==> config.mk <==
export PLATFORM = asap7
export DESIGN_NAME = result_collector
export DESIGN_NICKNAME = d
export VERILOG_FILES = /design/src/rtl/result_collector.sv
export SDC_FILE = /design/constraint.sdc
export NUM_CORES = 1
export LEC_CHECK = 0
export BUFFER_PORTS_ARGS = -buffer_cell BUFx3_ASAP7_75t_R
export CAP_MARGIN = 5
export CORE_MARGIN = 1
export CORE_UTILIZATION = 67
export CORNER = TC
export DETAILED_ROUTE_END_ITERATION = 8
export GPL_TIMING_DRIVEN = 0
export PLACE_DENSITY = 0.95
export SLEW_MARGIN = 20
export SYNTH_ARGS = -nofsm -noshare
export SYNTH_HDL_FRONTEND = slang
export SYNTH_SLANG_ARGS = --single-unit
==> constraint.sdc <==
# times in ps, capacitances in fF
create_clock -name clk -period 580 [get_ports clk]
set_input_delay 174 -clock clk [delete_from_list [all_inputs] [get_ports clk]]
set_output_delay 174 -clock clk [all_outputs]
set_load 0.5 [all_outputs]
==> src/rtl/result_collector.sv <==
// Result-write receiver: launches a producer run, buffers its words in a FIFO, flags end of frame.
// Optional COLLECT_TIMEOUT_EN adds an idle watchdog that forces DONE after TIMEOUT_CYC quiet cycles.
module result_collector #(
    parameter int unsigned DATA_W      = 21,
    parameter int unsigned DEPTH       = 16,
    parameter int unsigned TIMEOUT_CYC = 255
) (
    input  logic                       clk,
    input  logic                       rst,
    input  logic                       go,
    output logic                       w_start,
    input  logic                       wr_req,
    input  logic [DATA_W-1:0]          wr_data,
    input  logic                       src_done,
    output logic                       full,
    input  logic                       rd_en,
    output logic [DATA_W-1:0]          rd_data,
    output logic                       rd_valid,
    output logic                       empty,
    output logic [$clog2(DEPTH):0]     count,
    output logic                       busy,
    output logic                       frame_done,
    output logic [7:0]                 frame_words,
    output logic                       overflow,
    output logic                       timeout
);

    localparam int unsigned AW = $clog2(DEPTH);

    if (DEPTH < 2 || (DEPTH & (DEPTH - 1)) != 0) begin : g_bad_depth
        $error("result_collector: DEPTH must be a power of 2 and >= 2");
    end
    if (TIMEOUT_CYC < 1 || TIMEOUT_CYC > 255) begin : g_bad_timeout
        $error("result_collector: TIMEOUT_CYC must be in 1..255");
    end

    typedef enum logic [1:0] {
        IDLE    = 2'd0,
        START   = 2'd1,
        COLLECT = 2'd2,
        DONE    = 2'd3
    } state_t;

    state_t state, state_nx;

    logic [DATA_W-1:0] mem [DEPTH];
    logic [AW-1:0]     wr_ptr;
    logic [AW-1:0]     rd_ptr;
    logic              wr_acc;
    logic              rd_acc;
    logic              wd_hit;

    assign full   = (count == (AW+1)'(DEPTH));
    assign empty  = (count == '0);
    assign wr_acc = (state == COLLECT) && wr_req && !full;
    assign rd_acc = rd_en && !empty;

    // State register
    always_ff @(posedge clk or negedge rst) begin
        if (!rst) begin
            state <= IDLE;
        end else begin
            state <= state_nx;
        end
    end

    // Next-state logic
    always_comb begin
        state_nx = state;
        case (state)
            IDLE:    if (go) state_nx = START;
            START:   state_nx = COLLECT;
            COLLECT: if (src_done || wd_hit) state_nx = DONE;
            DONE:    state_nx = IDLE;
            default: state_nx = IDLE;
        endcase
    end

    // Output logic
    always_comb begin
        w_start    = 1'b0;
        busy       = 1'b0;
        frame_done = 1'b0;
        case (state)
            START:   begin w_start = 1'b1; busy = 1'b1; end
            COLLECT: busy = 1'b1;
            DONE:    frame_done = 1'b1;
            default: ;
        endcase
    end

    // FIFO storage holds no reset; validity is tracked by the pointers and count alone
    always_ff @(posedge clk) begin
        if (wr_acc) begin
            mem[wr_ptr] <= wr_data;
        end
    end

    always_ff @(posedge clk or negedge rst) begin
        if (!rst) begin
            wr_ptr   <= '0;
            rd_ptr   <= '0;
            count    <= '0;
            rd_data  <= '0;
            rd_valid <= 1'b0;
        end else begin
            rd_valid <= rd_acc;
            if (wr_acc) wr_ptr <= wr_ptr + 1'b1;
            if (rd_acc) begin
                rd_ptr  <= rd_ptr + 1'b1;
                rd_data <= mem[rd_ptr];
            end
            case ({wr_acc, rd_acc})
                2'b10:   count <= count + 1'b1;
                2'b01:   count <= count - 1'b1;
                default: ;
            endcase
        end
    end

    always_ff @(posedge clk or negedge rst) begin
        if (!rst) begin
            frame_words <= '0;
            overflow    <= 1'b0;
        end else if (state == START) begin
            frame_words <= '0;
            overflow    <= 1'b0;
        end else begin
            if (wr_acc && frame_words != 8'hFF) frame_words <= frame_words + 1'b1;
            if (state == COLLECT && wr_req && full) overflow <= 1'b1;
        end
    end

`ifdef COLLECT_TIMEOUT_EN
    logic [7:0] idle_cnt;
    logic       timeout_q;

    assign wd_hit  = (state == COLLECT) && !wr_req && !src_done
                     && (idle_cnt == 8'(TIMEOUT_CYC - 1));
    assign timeout = timeout_q;

    always_ff @(posedge clk or negedge rst) begin
        if (!rst) begin
            idle_cnt  <= '0;
            timeout_q <= 1'b0;
        end else begin
            if (state != COLLECT || wr_req || src_done) begin
                idle_cnt <= '0;
            end else begin
                idle_cnt <= idle_cnt + 1'b1;
            end
            if (state == START) begin
                timeout_q <= 1'b0;
            end else if (wd_hit) begin
                timeout_q <= 1'b1;
            end
        end
    end
`else
    assign wd_hit  = 1'b0;
    assign timeout = 1'b0;
`endif

endmodule

==> asap7_excerpts/config.mk <==
# From asap7/config.mk (excerpt)
# The design's config.mk overrides what is set with ?=.
export DONT_USE_CELLS          = *x1p*_ASAP7* *xp*_ASAP7*
export DONT_USE_CELLS          += SDF* ICG*
export PLACE_DENSITY ?= 0.60
export MIN_ROUTING_LAYER       ?= M2
export MIN_CLK_ROUTING_LAYER   ?= M4
export MAX_ROUTING_LAYER       ?= M7
==> asap7_excerpts/tech.lef <==
# From asap7/lef/asap7_tech_1x_201209.lef (excerpt)
LAYER M1
  TYPE ROUTING ;
  DIRECTION VERTICAL ;
  PITCH 0.036 ;
  WIDTH 0.018 ;
END M1
LAYER M2
  TYPE ROUTING ;
  DIRECTION HORIZONTAL ;
  WIDTH 0.018 ;
  PITCH 0.045 0.036 ;
END M2
LAYER M3
  TYPE ROUTING ;
  DIRECTION VERTICAL ;
  PITCH 0.036 ;
  WIDTH 0.018 ;
END M3
LAYER M4
  TYPE ROUTING ;
  DIRECTION HORIZONTAL ;
  PITCH 0.048 ;
  WIDTH 0.024 ;
END M4
LAYER M5
  TYPE ROUTING ;
  DIRECTION VERTICAL ;
  PITCH 0.048 ;
  WIDTH 0.024 ;
END M5
LAYER M6
  TYPE ROUTING ;
  DIRECTION HORIZONTAL ;
  PITCH 0.064 ;
  WIDTH 0.032 ;
END M6
LAYER M7
  TYPE ROUTING ;
  DIRECTION VERTICAL ;
  PITCH 0.064 ;
  WIDTH 0.032 ;
  TYPE ROUTING ;
  DIRECTION VERTICAL ;
END M7
# From asap7/lef/asap7sc7p5t_28_R_1x_220121a.lef (excerpt)
SITE asap7sc7p5t
  CLASS CORE ;
  SIZE 0.054 BY 0.270 ;
END asap7sc7p5t
==> asap7_excerpts/setRC.tcl <==
# From asap7/setRC.tcl (excerpt)
# Resistance in kohm and capacitance in fF, per um of wire. Final timing uses extracted values instead.
set_layer_rc -layer M2 -resistance 4.62311E-02 -capacitance 1.84542E-01
set_layer_rc -layer M3 -resistance 3.63251E-02 -capacitance 1.53955E-01
set_layer_rc -layer M4 -resistance 2.03083E-02 -capacitance 1.89434E-01
set_layer_rc -layer M5 -resistance 1.93005E-02 -capacitance 1.71593E-01
set_layer_rc -layer M6 -resistance 1.18619E-02 -capacitance 1.76146E-01
set_layer_rc -layer M7 -resistance 1.25311E-02 -capacitance 1.47030E-01
set_wire_rc -signal -resistance 3.23151E-02 -capacitance 1.73323E-01
set_wire_rc -clock -resistance 5.13971E-02 -capacitance 1.44549E-01
==> asap7_excerpts/cells.lib <==
/* Excerpt of the cell library that the flow read, with its values unchanged. Cells: for some kinds
   of gate, the type with the most instances after synthesis of run 1. It also covers part of the
   worst setup path after layout of run 1. Some of that path's arcs have their delay table, with
   only the index points near the path's slews and loads. The other tables are samples, cut to their
   first index points. All files have the units and conditions of the first. Other cells, attributes
   and tables are omitted. */
/* asap7/lib/NLDM/asap7sc7p5t_AO_RVT_TT_nldm_211120.lib.gz */
library (asap7sc7p5t_AO_RVT_TT_nldm_211120) {
  delay_model : table_lookup;
  capacitive_load_unit (1,ff);
  leakage_power_unit : "1pW";
  time_unit : "1ps";
  voltage_unit : "1V";
  nom_temperature : 25;
  nom_voltage : 0.7;
  operating_conditions (PVT_0P7V_25C) {
    process : 1;
    temperature : 25;
    voltage : 0.7;
  }
  cell (AO21x1_ASAP7_75t_R) {
    area : 0.08748;
    leakage_power () {
      value : 121.333;
    }
    pin (Y) {
      direction : output;
      function : "(A1 * A2) + (B)";
    }
    pin (A1) {
      direction : input;
      capacitance : 0.556025;
      rise_capacitance : 0.556025;
      fall_capacitance : 0.547479;
    }
    pin (A2) {
      direction : input;
      capacitance : 0.57002;
      rise_capacitance : 0.57002;
      fall_capacitance : 0.56961;
    }
    pin (B) {
      direction : input;
      capacitance : 0.570737;
      rise_capacitance : 0.56451;
      fall_capacitance : 0.570737;
    }
  }
}
/* asap7/lib/NLDM/asap7sc7p5t_INVBUF_RVT_TT_nldm_220122.lib.gz */
library (asap7sc7p5t_INVBUF_RVT_TT_nldm_211120) {
  lu_table_template (delay_template_7x7_x1) {
    variable_1 : input_net_transition;
    variable_2 : total_output_net_capacitance;
  }
  cell (BUFx3_ASAP7_75t_R) {
    area : 0.08748;
    pin (Y) {
      direction : output;
      function : "A";
      timing () {
        related_pin : "A";
        timing_sense : positive_unate;
        timing_type : combinational;
        cell_fall (delay_template_7x7_x1) {
          index_1 ("10, 20, 40");
          index_2 ("1.44, 2.88");
          values ( \
            "18.3329, 20.5664", \
            "22.0225, 24.2364", \
            "28.2286, 30.5576" \
          );
        }
      }
    }
    pin (A) {
      direction : input;
      capacitance : 0.62959;
      rise_capacitance : 0.62959;
      fall_capacitance : 0.629566;
    }
  }
  cell (INVx1_ASAP7_75t_R) {
    area : 0.04374;
    pin (Y) {
      direction : output;
      function : "!A";
      timing () {
        related_pin : "A";
        timing_sense : negative_unate;
        timing_type : combinational;
        cell_fall (delay_template_7x7_x1) {
          index_1 ("40, 80");
          index_2 ("2.88, 5.76");
          values ( \
            "24.5832, 35.049", \
            "33.1966, 47.1425" \
          );
        }
      }
    }
    pin (A) {
      direction : input;
      capacitance : 0.619928;
      rise_capacitance : 0.619928;
      fall_capacitance : 0.619647;
    }
  }
}
/* asap7/lib/NLDM/asap7sc7p5t_SEQ_RVT_TT_nldm_220123.lib */
library (asap7sc7p5t_SEQ_RVT_TT_nldm_220123) {
  lu_table_template (delay_template_7x7) {
    variable_1 : input_net_transition;
    variable_2 : total_output_net_capacitance;
  }
  power_lut_template (passive_power_template_7x1) {
    variable_1 : input_transition_time;
  }
  cell (DFFASRHQNx1_ASAP7_75t_R) {
    area : 0.37908;
    pin (QN) {
      direction : output;
      function : "IQN";
      timing () {
        related_pin : "CLK";
        timing_sense : non_unate;
        timing_type : rising_edge;
        cell_fall (delay_template_7x7) {
          index_1 ("5, 10, 20");
          index_2 ("0.72, 1.44, 2.88");
          values ( \
            "52.3163, 58.133, 67.2161", \
            "54.0278, 59.8579, 68.9454", \
            "57.3852, 63.2169, 72.3062" \
          );
        }
      }
    }
    pin (CLK) {
      direction : input;
      capacitance : 0.462899;
      rise_capacitance : 0.462899;
      fall_capacitance : 0.461096;
    }
    pin (D) {
      direction : input;
      capacitance : 0.561679;
      rise_capacitance : 0.561679;
      fall_capacitance : 0.558755;
    }
    pin (RESETN) {
      direction : input;
      capacitance : 0.73979;
      rise_capacitance : 0.73979;
      fall_capacitance : 0.737324;
    }
    pin (SETN) {
      direction : input;
      capacitance : 1.07945;
      rise_capacitance : 1.07724;
      fall_capacitance : 1.07945;
    }
    ff (IQN,IQNN) {
      clear : "!SETN";
      clocked_on : "CLK";
      next_state : "!D";
      preset : "!RESETN";
    }
  }
  cell (DFFHQNx1_ASAP7_75t_R) {
    area : 0.2916;
    leakage_power () {
      value : 229.737;
    }
    pin (QN) {
      direction : output;
      function : "IQN";
    }
    pin (CLK) {
      direction : input;
      capacitance : 0.474736;
      rise_capacitance : 0.474467;
      fall_capacitance : 0.474736;
      internal_power () {
        when : "(!D * !QN)";
        fall_power (passive_power_template_7x1) {
          index_1 ("5, 10, 20");
          values ( \
            "0.573837, 0.570405, 0.564506" \
          );
        }
      }
    }
    pin (D) {
      direction : input;
      capacitance : 0.558822;
      rise_capacitance : 0.558822;
      fall_capacitance : 0.555706;
    }
    ff (IQN,IQNN) {
      clocked_on : "CLK";
      next_state : "!D";
    }
  }
}
/* asap7/lib/NLDM/asap7sc7p5t_SIMPLE_RVT_TT_nldm_211120.lib.gz */
library (asap7sc7p5t_SIMPLE_RVT_TT_nldm_211120) {
  lu_table_template (delay_template_7x7_x1) {
    variable_1 : input_net_transition;
    variable_2 : total_output_net_capacitance;
  }
  cell (NAND2x1_ASAP7_75t_R) {
    area : 0.08748;
    pin (Y) {
      direction : output;
      function : "(!A) + (!B)";
      timing () {
        related_pin : "A";
        timing_sense : negative_unate;
        timing_type : combinational;
        cell_rise (delay_template_7x7_x1) {
          index_1 ("10, 20, 40");
          index_2 ("2.88, 5.76");
          values ( \
            "20.9162, 32.3863", \
            "24.5881, 36.0576", \
            "32.1452, 43.7216" \
          );
        }
      }
    }
    pin (A) {
      direction : input;
      capacitance : 0.990183;
      rise_capacitance : 0.990183;
      fall_capacitance : 0.953971;
    }
    pin (B) {
      direction : input;
      capacitance : 0.990331;
      rise_capacitance : 0.988843;
      fall_capacitance : 0.990331;
    }
  }
  cell (NOR2x1_ASAP7_75t_R) {
    area : 0.08748;
    leakage_power () {
      value : 82.0628;
    }
    pin (Y) {
      direction : output;
      function : "(!A * !B)";
    }
    pin (A) {
      direction : input;
      capacitance : 1.00136;
      rise_capacitance : 0.963743;
      fall_capacitance : 1.00136;
    }
    pin (B) {
      direction : input;
      capacitance : 1.01718;
      rise_capacitance : 1.01718;
      fall_capacitance : 1.01471;
    }
  }
}
After elaboration in Yosys (flattened, before gate mapping)

Memories as Yosys holds them, arrays and structs flattened. A register that Yosys moved wholly into a read port is not among the register bits.
Index checks and enable logic that the tools add are counted.
Widths: inputs -> output; s select.

Bitwise gates (word level): 0
Magnitude comparators: 0
Muxes and demuxes: 13
Eq/ne operators: 9
Reductions and logical operators: 15
$add $sub $neg: 5
Multiply operators: 0
Shift operators: 0
Div/mod/pow operators: 0

Operators by type and width:

| operator            | count |
|---|---|
| $mux 8              | 2 |
| $pmux 5 s2          | 1 |
| $add 4x1->4 const B | 2 |
| $add 8x1->8 const B | 1 |
| $ne 8x8->1 const B  | 1 |
| $pmux 2 s4          | 1 |
| $mux 1              | 7 |
| $eq 2x2->1 const B  | 3 |
| $reduce_bool 2->1   | 3 |
| $add 5x1->5 const B | 1 |
| $eq 5x5->1 const B  | 1 |
| $logic_and 1x1->1   | 5 |
| $logic_not 5->1     | 1 |
| $sub 5x1->5 const B | 1 |
| $eq 2x1->1 const B  | 2 |
| $mux 2              | 2 |
| $ne 2x2->1 const B  | 2 |
| $logic_not 1->1     | 3 |
| $logic_not 2->1     | 1 |
| $reduce_and 2->1    | 1 |
| $reduce_or 2->1     | 1 |

Word-level logic and storage cells: 50
Input port bits: 27
Memory bits (writable): 336
Register bits after elaboration: 25
Bits in latches: 0
Output and inout port bits: 42
ROM bits: 0
Memories kept: 1

Memories:

| memory | words | bits a word | read ports | clocked after Yosys merged registers in | wr ports | line | RTL |
|---|---|---|---|---|---|---|---|
| mem    | 16    | 21          | 1          | 1                                       | 1        | 46   | `logic [DATA_W-1:0] mem [DEPTH];` |

Depth between registers and ports, before layout

Gate-level depths: netlist of run 1.

Depth after elaboration: 6
Mapped depth: 12
Gate-level depth less buffers: 11

Least setup slack after synthesis of run 1

Ideal clock, no wire load.

Path type: input to register
From: input wr_req
To: register count[3]
Setup slack: 129.2 ps
Arrival: 431.8 ps
Stages on the path: 11
Path buffers: 1
Data required time: 561.1 ps
Setup time: 18.9 ps
Cells stage by stage: NAND2x2 -> AO211x2 -> BUFx2 -> AND2x2 -> FAx1 -> INVx1 -> FAx1 -> INVx1 -> AND3x1 -> AO21x1 -> XNOR2x2

Word-level cells in the longest chain between the ends: 4
Elaborated cells on any way between the ends: 6
Classes of those cells: eq/ne: 2; mux: 1; reduce/logical: 3

Ends and longest elaborated chain:

| item                                            | line | RTL |
|---|---|---|
| start, declared                                 | 12   | `input logic wr_req,` |
| $logic_and 1x1->1 * (2 in a row)                | 55   | `assign wr_acc = (state == COLLECT) && wr_req && !full;` |
| $eq 2x1->1 or $eq 2x2->1 (tied branches)        | 113  | `case ({wr_acc, rd_acc})` |
| $pmux 5 s2 or $reduce_bool 2->1 (tied branches) | --   |  |
| end signal, assigned                            | 114  | `2'b10: count <= count + 1'b1;` |
| end signal, assigned                            | 115  | `2'b01: count <= count - 1'b1;` |
| end, declared                                   | 20   | `output logic [$clog2(DEPTH):0] count,` |

Mark *: on every way between the ends. The rest lies on a longest branch, timed or not.
A chain may end at the register's enable or synchronous reset.

Worst setup path after layout of run 1

From: register state[1]
To: output w_start

Word-level cells in the longest chain between the ends: 2

Ends and longest elaborated chain:

| item                   | line | RTL |
|---|---|---|
| start, declared        | 44   | `state_t state, state_nx;` |
| start signal, assigned | 63   | `state <= state_nx;` |
| $eq 2x1->1             | 84   | `case (state)` |
| $mux 1                 | 84   |  |
| end, declared          | 11   | `output logic w_start,` |

No other way between the ends.

The excerpt's cells in the synthesized netlist of run 1

Instances and area:

| cell             | count | area of all instances (um^2) |
|---|---|---|
| DFFHQNx1         | 336   | 97.978 |
| AO21x1           | 311   | 27.206 |
| NOR2x1           | 256   | 22.395 |
| NAND2x1          | 131   | 11.460 |
| INVx1            | 89    | 3.893 |
| DFFASRHQNx1      | 46    | 17.438 |
| BUFx3            | 21    | 1.837 |
| other types (30) | 688   | 71.559 |
| all cells        | 1878  | 253.765 |

Slew, load and delay along the final worst setup path of run 1

With extracted wires. A load is pins plus wire; the timer also models wire resistance, so a delay can differ from the table's value at that load.

Path type: register to output
Clock arrival at the launching flip-flop: 104.6 ps

Arc by arc:

| cell        | timing arc | edges        | input wire delay (ps) | slew at the input (ps) | output load (fF) | arc delay (ps) |
|---|---|---|---|---|---|---|
| DFFASRHQNx1 | CLK -> QN  | rise -> fall | 0.0                   | 15.6                   | 0.64             | 55.2 |
| BUFx2       | A -> Y     | fall -> fall | 0.1                   | 20.0                   | 8.14             | 35.6 |
| NAND2x1     | A -> Y     | fall -> rise | 0.9                   | 33.7                   | 5.64             | 40.4 |
| INVx1       | A -> Y     | rise -> fall | 1.2                   | 59.9                   | 3.61             | 31.8 |
| BUFx3       | A -> Y     | fall -> fall | 0.3                   | 38.5                   | 0.72             | 26.6 |

Arrival: 296.8 ps
Data required time: 406.0 ps
Setup slack: 109.2 ps

==> results of run 1 <==
-- cell type report --
type / count / area (um2) / area share, %
clock inverters: 2 / 0.394 / 0.141
multi-input cells: 1233 / 121 / 43.4
well taps: 142 / 4.14 / 1.49
tie cells: 47 / 2.06 / 0.739
flip-flops and latches: 382 / 115 / 41.5
clock buffers: 82 / 12.2 / 4.38
plain buffers: 170 / 13.5 / 4.84
inverters: 91 / 4.01 / 1.44
repair buffers: 67 / 5.86 / 2.11
-- state kept, by name, summed over array words and instances, names as in the netlist --
| signal | flops |
|---|---|
| count | 5 |
| frame_words | 8 |
| mem | 336 |
| overflow | 1 |
| rd_data | 21 |
| rd_ptr | 4 |
| rd_valid | 1 |
| state | 2 |
| wr_ptr | 4 |
-- per-stage QoR --
stage,std cells,hold slack (ps),area [um2]
2_1_floorplan,1923,49.4,256
3_3_place_gp,2132,50.9,266
3_5_place_dp,2132,51.7,266
4_1_cts,2216,51.7,278
5_1_grt,2216,53.2,278
6_report,2216,51.6,278
-- cell usage after synthesis --
| cell type | instances | area [um2] |
|---|---|---|
| AO211x2 | 1 | 0.233 |
| BUFx2 | 138 | 10.1 |
| AND4x1 | 8 | 0.816 |
| AO21x2 | 73 | 7.45 |
| AOI211x1 | 1 | 0.175 |
| XNOR2x2 | 12 | 1.92 |
| OR3x1 | 25 | 2.19 |
| XOR2x2 | 3 | 0.481 |
| BUFx4f | 1 | 0.117 |
| AO221x1 | 21 | 3.06 |
| OR4x1 | 7 | 0.714 |
| AND4x2 | 1 | 0.117 |
| AO22x1 | 21 | 2.76 |
| OA21x2 | 66 | 6.74 |
| AND2x2 | 143 | 12.5 |
| OA211x2 | 43 | 5.02 |
| NAND2x1 | 131 | 11.5 |
| AND5x2 | 5 | 1.46 |
| OAI21x1 | 28 | 3.27 |
| FAx1 | 2 | 0.408 |
| NOR2x1 | 256 | 22.4 |
| AO21x1 | 311 | 27.2 |
| AOI22x1 | 21 | 3.06 |
| BUFx3 | 21 | 1.84 |
| DFFHQNx1 | 336 | 98.0 |
| DFFASRHQNx1 | 46 | 17.4 |
| TIELOx1 | 1 | 0.0437 |
| OR2x2 | 2 | 0.175 |
| NAND2x2 | 1 | 0.146 |
| TIEHIx1 | 1 | 0.0437 |
| INVx2 | 2 | 0.117 |
| AOI221x1 | 21 | 4.29 |
| INVx1 | 89 | 3.89 |
| AND3x1 | 26 | 2.27 |
| OR5x1 | 2 | 0.233 |
| BUFx6f | 10 | 1.46 |
| AOI21x1 | 2 | 0.233 |
-- cell families (layout without fill, tap and decap cells) --
logic type      count (synthesis)  in the layout  share of synthesized area, %
flops                         382            382                          45.5
other cells                     2             47                        0.0345
buf+inv                       261            412                          6.89
xor+xnor                       15             15                         0.948
compound gates                609            609                          25.0
simple gates                  607            607                          21.5
fa+ha+maj                       2              2                         0.161
-- per-layer routing --
metal	up-vias	routed length, um	GRT usage, %
M1	6557	-	-
M2	9679	1820	33.4
M3	1577	2870	32.2
M4	162	831	3.52
M5	2	186	3.44
M6	0	0	0
M7	-	0	0
-- power by group through the flow --
| stage | logic, mW | clock network (mW) | registers (mW) |
|---|---|---|---|
| floorplan | 1.37 | 0 | 1.65 |
| global placement | 1.60 | 0 | 1.67 |
| detailed placement | 1.63 | 0 | 1.68 |
| CTS | 1.64 | 0.667 | 1.65 |
| global route | 1.71 | 0.693 | 1.67 |
| finish | 1.66 | 0.671 | 1.65 |
-- worst reg2reg max path: stages, from the launching register on --
cell and delay, ps:
DFFASRHQNx1 73, AND5x2 47, OR2x2 20, BUFx3 27
INVx2 27, AND2x2 37, FAx1 38, INVx1 25
FAx1 34, INVx1 14, AND3x1 17, AO21x1 23
XNOR2x2 29
-- how the worst max path moves through the flow --
stage	to	slack (ps)	cells after the start
after floorplan	count[3]$_DFFE_PN0P_	129	11
after global placement	count[3]$_DFFE_PN0P_	89	12
after detailed placement	count[3]$_DFFE_PN0P_	80	12
after CTS	w_start	107	4
after global routing	w_start	96	4
final	w_start	109	4
==> impl_metrics.ini, run 1 <==
[outcome]
status = finished clean

[layout]
diodes = 0
layout_common_cells = DFFHQNx1 (336), AO21x1 (311), NOR2x1 (256), BUFx2 (156), AND2x2 (143)
drive_gt1_share_pct = 32.4
area_delta_synth_final_pct = 9.68
nFillCells = 1684
layout_commonest_cell = DFFHQNx1
fin_util_pct = 74.9
num-nets-final = 2066

[sta]
min_period_over_period_pct = 81.2
finalMaxSlewViolations = 0
period_minus_slack_ps = 471
setup_tns_ps = 0
setup_ws_ps = 109
max_freq_mhz = 2120
relSlewSlack_pct = 44.4
hold_viol_final = 0
tightest_slew_ps = 178
clock_skew_ps = 8.52
finalSetupViolations = 0
rsz0062_at_grt = no

[cts]
holdBufCountCts = 0
clock-sinks = 382
insertion_delay_ps = 107
postCtsSetupBuffers = 0
cts_buffers = 45
cts.clk_slew.worst_paths_ps = 16
cts-root-buf = BUFx4
htree_num_levels = 2
clk_path_buf_depth = 3
cts_resized = 0
cts_tree = built

[floorplan]
fp-row-count = 71
dieArea_um2 = 461
die_h_um = 21.5
die_w_um = 21.5
io-pin-count = 69
initial_core_util_pct = 68.3
core_area_um2 = 372

[critical_path]
endpoint_kind = primary output
startpoint = state[1]$_DFFE_PN0P_
critical_path_arrival_ps = 297
critPathLaunchType = flip-flop
required_ps = 406
timing.rr.start = count[0]$_DFFE_PN0P_
r2r_slack_ps = 145
r2r_end = count[3]$_DFFE_PN0P_
path_cells = BUFx2 -> NAND2x1 -> INVx1 -> BUFx3
worstSetupPathType = reg2out
slowest_stage = DFFASRHQNx1
cpLargestDelayFamily = buffers and inverters
r2r_cells = 12
crit_fanout = 9
critPathBufInv = 3
max_stage_delay_ps = 55

[place]
pre_cts_slack_ps = 80.0
gp_congestion = 0.650
dp_hpwl_mm = 4.25
port_buffers = 67

[synthesis]
netlist_instances = 1878
ys_ff_latch = 382
synth_cell_types = 37
syn_area_um2 = 254
ys_warn_count = 1
ys_seq_area_share_pct = 45.5
syn_area_per_cell_um2 = 0.135

[power]
combPwrFrac_pct = 41.6
switching_share_pct = 32.7
p_leak_nw = 237
seqPwrFrac_pct = 41.5
vdd_drop_max_mv = 4.42
p_int_mw = 2.68
p_clk_share_pct = 16.8
p_sw_mw = 1.30
pwr_density_cell_nw_per_um2 = 14300
power.total_mw = 3.98

[route]
drc = 0
wire_per_inst_um = 2.58
postRouteAntennaNets = 0
vias = 18000
wl_mm = 5.71
drt_iter0_drc = 427
drt-pass1-iter-count = 4
routed_via_density = 8.11

[grt]
track_usage_pct = 15.0
grt_max_degree = 47
grt_pass1_vias = 16400
grt_pass1_wl_mm = 8.69
gr-total-overflow = 0

[worst_hold_path]
min_from = mem[15][11]$_DFFE_PP_
whs_endpoint = mem[15][11]$_DFFE_PP_
hold_path_class = reg2reg
hold_path_depth = 1

[job]
cap_viol_max_count = 0
Power figures use the tool's default switching activity.
==> inputs of run 2 (changes only) <==
Settings changed: CORE_UTILIZATION 67 to 56, PLACE_DENSITY 0.95 to 0.87.
Clock period 580 ps to 410 ps, I/O delays scaled along.
==> impl_metrics.ini, run 2 (synthesis results as in run 1) <==
[critical_path]
critical_path_arrival_ps = 482
crit_fanout = 8
required_ps = 493
endpoint_kind = flip-flop
worstSetupPathType = reg2reg
slowest_stage = DFFASRHQNx1
cpLargestDelayFamily = simple AND/OR/NAND/NOR gates
path_cells = AND5x2 -> OR2x2 -> BUFx4f -> INVx4 -> AND2x4 -> FAx1 -> INVx1 -> FAx1 -> INVx1 -> AND3x1 -> AO21x1 -> XNOR2x2
critPathBufInv = 4
max_stage_delay_ps = 74
critPathLaunchType = flip-flop

[cts]
insertion_delay_ps = 102
cts_tree = built
cts_buffers = 44
cts-root-buf = BUFx4
clk_path_buf_depth = 3
clock-sinks = 382
cts.clk_slew.worst_paths_ps = 17
htree_num_levels = 2

[layout]
layout_common_cells = DFFHQNx1 (336), AO21x1 (311), NOR2x1 (256), BUFx2 (150), AND2x2 (142)
layout_commonest_cell = DFFHQNx1
stdcell_area_um2 = 278
diodes = 0
drive_gt1_share_pct = 32.5
num-nets-final = 2067
area_delta_synth_final_pct = 9.51
stdcell_count = 2228
largest_register_ff_count = 336
reg_top3 = mem: 336 flops, rd_data: 21 flops, frame_words: 8 flops
top_register = mem

[power]
p_leak_nw = 236
pwr_density_cell_nw_per_um2 = 20000
vdd_drop_max_mv = 5.75
power.total_mw = 5.56

[route]
postRouteAntennaNets = 0
wl_mm = 5.51
routed_via_density = 7.70
wire_per_inst_um = 2.47
drt_iter0_drc = 324
drt-pass1-iter-count = 4
drc = 0
vias = 17200

[floorplan]
core_area_um2 = 447
die_w_um = 23.3
fp-row-count = 78
io-pin-count = 69
initial_core_util_pct = 56.8
dieArea_um2 = 542
die_h_um = 23.3

[sta]
setup_tns_ps = 0
min_period_over_period_pct = 97.1
finalMaxSlewViolations = 0
finalSetupViolations = 0
hold_viol_final = 0
rsz0062_at_grt = no
clock_skew_ps = 8.24
relSlewSlack_pct = 45.1
setup_ws_ps = 11.8
max_freq_mhz = 2510
tightest_slew_ps = 176
period_minus_slack_ps = 398

[place]
pre_cts_slack_ps = -30.7
place_area_um2 = 266
dp_hpwl_mm = 4.22
gp_congestion = 0.639
placed_cells = 2146
port_buffers = 67

[worst_hold_path]
hold_path_class = in2async

[job]
cap_viol_max_count = 0

[grt]
grt_max_degree = 47
track_usage_pct = 12.2
grt_pass1_wl_mm = 8.37
gr-total-overflow = 0
grt_pass1_vias = 15800

[outcome]
status = finished clean
[run 2: cell count changes in the layout (fill, tap and decap cells not counted), sizes merged]
cell | previous run | this run
BUF | 319 | 316
CKINVDC | 1 | 0
INV | 92 | 94
[run 2: worst register-to-register path: cells and delay by family, from the launching register on]
| family | cells | stage delay (ps) |
|---|---|---|
| buf+inv | 4 | 76 |
| compound gates | 1 | 23 |
| xor+xnor | 1 | 29 |
| flops | 1 | 74 |
| simple gates | 4 | 114 |
| fa+ha+maj | 2 | 63 |
[run 2: area by class of cell]
cell class	count	area [um2]
tap	156	4.55
clock buffer	77	11.2
sequential	382	115
tie	47	2.06
clock inverter	3	0.219
multi-input combinational	1233	121
buffer	170	13.5
timing repair buffer	69	6.04
fill	2083	169
inverter	91	4.05
[run 2: report_power, final]
part	switching [mW]	leakage [nW]	internal (mW)
registers	0.340	83.3	2.00
logic	1.08	138	1.25
clock network	0.393	14.8	0.499
total	1.82	236	3.75
[run 2: final timing paths]
path | end | from | cells after the start | slack, ps
min in group clk | mem[14][7]$_DFFE_PP_ | wr_data[7] | 2 | 49
worst max register to register | count[3]$_DFFE_PN0P_ | count[2]$_DFFE_PN0P_ | 12 | 12
worst min-delay path | frame_words[1]$_DFFE_PN0P_ | rst | 1 | 33
worst max-delay path | count[3]$_DFFE_PN0P_ | count[2]$_DFFE_PN0P_ | 12 | 12
max in group asynchronous | rd_data[6]$_DFFE_PN0P_ | rst | 1 | 320
worst min register to register | mem[15][8]$_DFFE_PP_ | mem[15][8]$_DFFE_PP_ | 1 | 52
[run 2: stage by stage]
stage	utilization [%]	hold slack, ps
after global routing	62.2	28.3
after floorplan	-	49.4
after CTS	62.1	34.6
final	62.2	33.1
after detailed placement	59.5	51.6
after global placement	59.5	51.0
[run 2: metal layers]
metal / vias up / global-route usage [%] / routed length (um)
M5: 4 / 2.18 / 122
M2: 9287 / 28.2 / 1860
M1: 6556 / - / -
M7: - / 0.125 / 6
M3: 1181 / 25.6 / 2740
M6: 4 / 0 / 0
M4: 130 / 3.19 / 777
[run 2: repair_timing]
item	CTS	global route
endpoints found under the setup margin	2	3
setup buffers	2	0
gates cloned	0	0
pin swaps	0	2
hold buffers	0	0
gates resized for setup	1	6
==> inputs of run 3 (changes only) <==
Settings changed: ABC_AREA from default to 1, PLACE_DENSITY 0.87 to 0.78.
==> impl_metrics.ini, run 3 <==
[outcome]
status = finished clean

[synthesis]
yosysMostFrequentCell = OAI21x1
ys_ff_latch = 382
ys_seq_area_share_pct = 40.7
synth_common_cells = OAI21x1 (373), DFFHQNx1 (336), AOI21x1 (293)
synth_ff_type = DFFHQNx1
synth_cell_types = 35
yosys-top-cells-area = DFFHQNx1 (35%), OAI21x1 (15%), AOI21x1 (12%), AO21x1 (7.1%), NOR2x1 (7.1%)
syn_area_um2 = 284
syn_area_per_cell_um2 = 0.130
yosys.area.top_type = DFFHQNx1
netlist_instances = 2182
ys_warn_count = 1
async_flop_share_pct = 12.0
synth_top_area_share_pct = 34.5

[layout]
num-nets-final = 2329
largest_register_ff_count = 336
drive_gt1_share_pct = 16.2
reg_top3 = mem: 336 flops, rd_data: 21 flops, frame_words: 8 flops
stdcell_count = 2482
layout_common_cells = OAI21x1 (373), DFFHQNx1 (336), AOI21x1 (293), INVx1 (267), AO21x1 (231)
stdcell_area_um2 = 304
layout_commonest_cell = OAI21x1
area_delta_synth_final_pct = 7.19
diodes = 0
fin_util_pct = 60.4
top_register = mem

[power]
vdd_drop_max_mv = 5.88
pwr_density_cell_nw_per_um2 = 19900
p_leak_nw = 251

[sta]
setup_ws_ps = 13.8
tightest_slew_ps = 180
rsz0062_at_grt = no
finalMaxSlewViolations = 0
clock_skew_ps = 11.4
hold_viol_final = 0
relSlewSlack_pct = 43.8
fin_hold_ws_ps = 48.2
min_period_over_period_pct = 96.6
finalSetupViolations = 0
max_freq_mhz = 2520
period_minus_slack_ps = 396

[grt]
grt_max_degree = 47
gr-total-overflow = 0
grt_pass1_vias = 17900
track_usage_pct = 13.5
grt_pass1_wl_mm = 10.0

[cts]
insertion_delay_ps = 95
htree_num_levels = 1
cts-root-buf = BUFx8
cts.clk_slew.worst_paths_ps = 17
clock-sinks = 382
clk_path_buf_depth = 3
cts_tree = built
cts_buffers = 22
holdBufCountCts = 0

[route]
drt_iter0_drc = 314
wl_mm = 6.70
vias = 19700
wire_per_inst_um = 2.70
postRouteAntennaNets = 0
routed_via_density = 7.95
drt-pass1-iter-count = 5
drc = 0

[floorplan]
io-pin-count = 69
die_h_um = 24.5
initial_core_util_pct = 56.4
dieArea_um2 = 601
fp-row-count = 83
core_area_um2 = 503
die_w_um = 24.5

[critical_path]
r2r_end = count[3]$_DFFE_PN0P_
critPathLaunchType = flip-flop
endpoint_kind = flip-flop
crit_fanout = 10
worstSetupPathType = reg2reg
r2r_cells = 13
timing.rr.start = count[3]$_DFFE_PN0P_
required_ps = 486
critical_path_arrival_ps = 472
r2r_slack_ps = 14

[place]
pre_cts_slack_ps = -45.6
place_area_um2 = 295
gp_congestion = 0.615
port_buffers = 46
dp_hpwl_mm = 5.12
placed_cells = 2439

[job]
cap_viol_max_count = 0

[worst_hold_path]
hold_path_class = in2async
[run 3: cell types whose count changed after synthesis, moves of 24 or more]
cell / before / now
AO21x1: 311 / 231
NAND2x1: 131 / 69
OA211x2: 43 / 1
OAI21x1: 28 / 373
INVx1: 89 / 268
AO21x2: 73 / 0
NOR2x1: 256 / 229
AOI21x1: 2 / 293
AND2x2: 143 / 5
AND3x1: 26 / 2
[run 3: cell type report]
| class | count | area [um2] |
|---|---|---|
| buffer | 189 | 15.3 |
| clock buffer | 35 | 8.62 |
| clock inverter | 5 | 0.569 |
| fill | 2634 | 199 |
| inverter | 271 | 12.0 |
| multi-input combinational | 1338 | 141 |
| sequential | 382 | 115 |
| tap | 166 | 4.84 |
| tie | 47 | 2.06 |
| timing repair buffer | 49 | 4.29 |
[run 3: cell families after synthesis]
family	count (synthesis)	share of synthesized area, %
DFF	382	40.7
AOI/OAI and AO/OA	950	36.4
and+or+nand+nor	371	12.2
adders and majority gates	2	0.144
other	2	0.0308
xor gates and xnor gates	15	0.848
buffers and inverters	460	9.60
[run 3: worst max path at each step]
stage                         startpoint                    to  slack [ps]  cells after the start
floorplan                         wr_req  count[3]$_DFFE_PN0P_         0.7                     12
global placement                  wr_req  count[3]$_DFFE_PN0P_         -40                     13
detailed placement                wr_req  count[3]$_DFFE_PN0P_         -46                     13
CTS                 count[3]$_DFFE_PN0P_                 empty           4                      6
global route        count[3]$_DFFE_PN0P_  count[3]$_DFFE_PN0P_         0.8                     13
finish              count[3]$_DFFE_PN0P_  count[3]$_DFFE_PN0P_          14                     13
[run 3: what timing repair did]
item	4_1_cts	5_1_grt
endpoints found under the setup margin	1	2
setup buffers	2	1
gates resized for setup	0	1
pin swaps	1	0
[run 3: stage by stage]
step                setup TNS [ps]  total power [mW]
CTS                              0              6.02
detailed placement           -92.0              5.22
global placement             -79.5              5.17
finish                           0              6.04
floorplan                        0              4.72
global route                     0              6.21
[run 3: power breakdown]
part	total, mW	internal (mW)	switching, mW
registers	2.28	1.99	0.288
clock network	0.831	0.438	0.393
logic	2.92	1.15	1.77
[run 3: routing by layer]
metal | wire length, um | up-vias | global-route usage (%)
M1 | - | 7288 | -
M2 | 2340 | 11100 | 32.4
M3 | 3400 | 1275 | 28.8
M4 | 829 | 99 | 2.60
M5 | 127 | 2 | 1.79
M6 | 5 | 0 | 0
M7 | 0 | - | 0
[run 3: critical path: stages (launching register included)]
cell and delay (ps):
DFFASRHQNx1 70, AND2x4 28, NAND3x2 14, OA21x2 32, BUFx3 35, NAND2x2 29
INVx3 15, FAx1 28, INVx1 22, FAx1 29, XOR2x2 35, NOR2x1 14
AOI21x1 12, NAND2x1 12
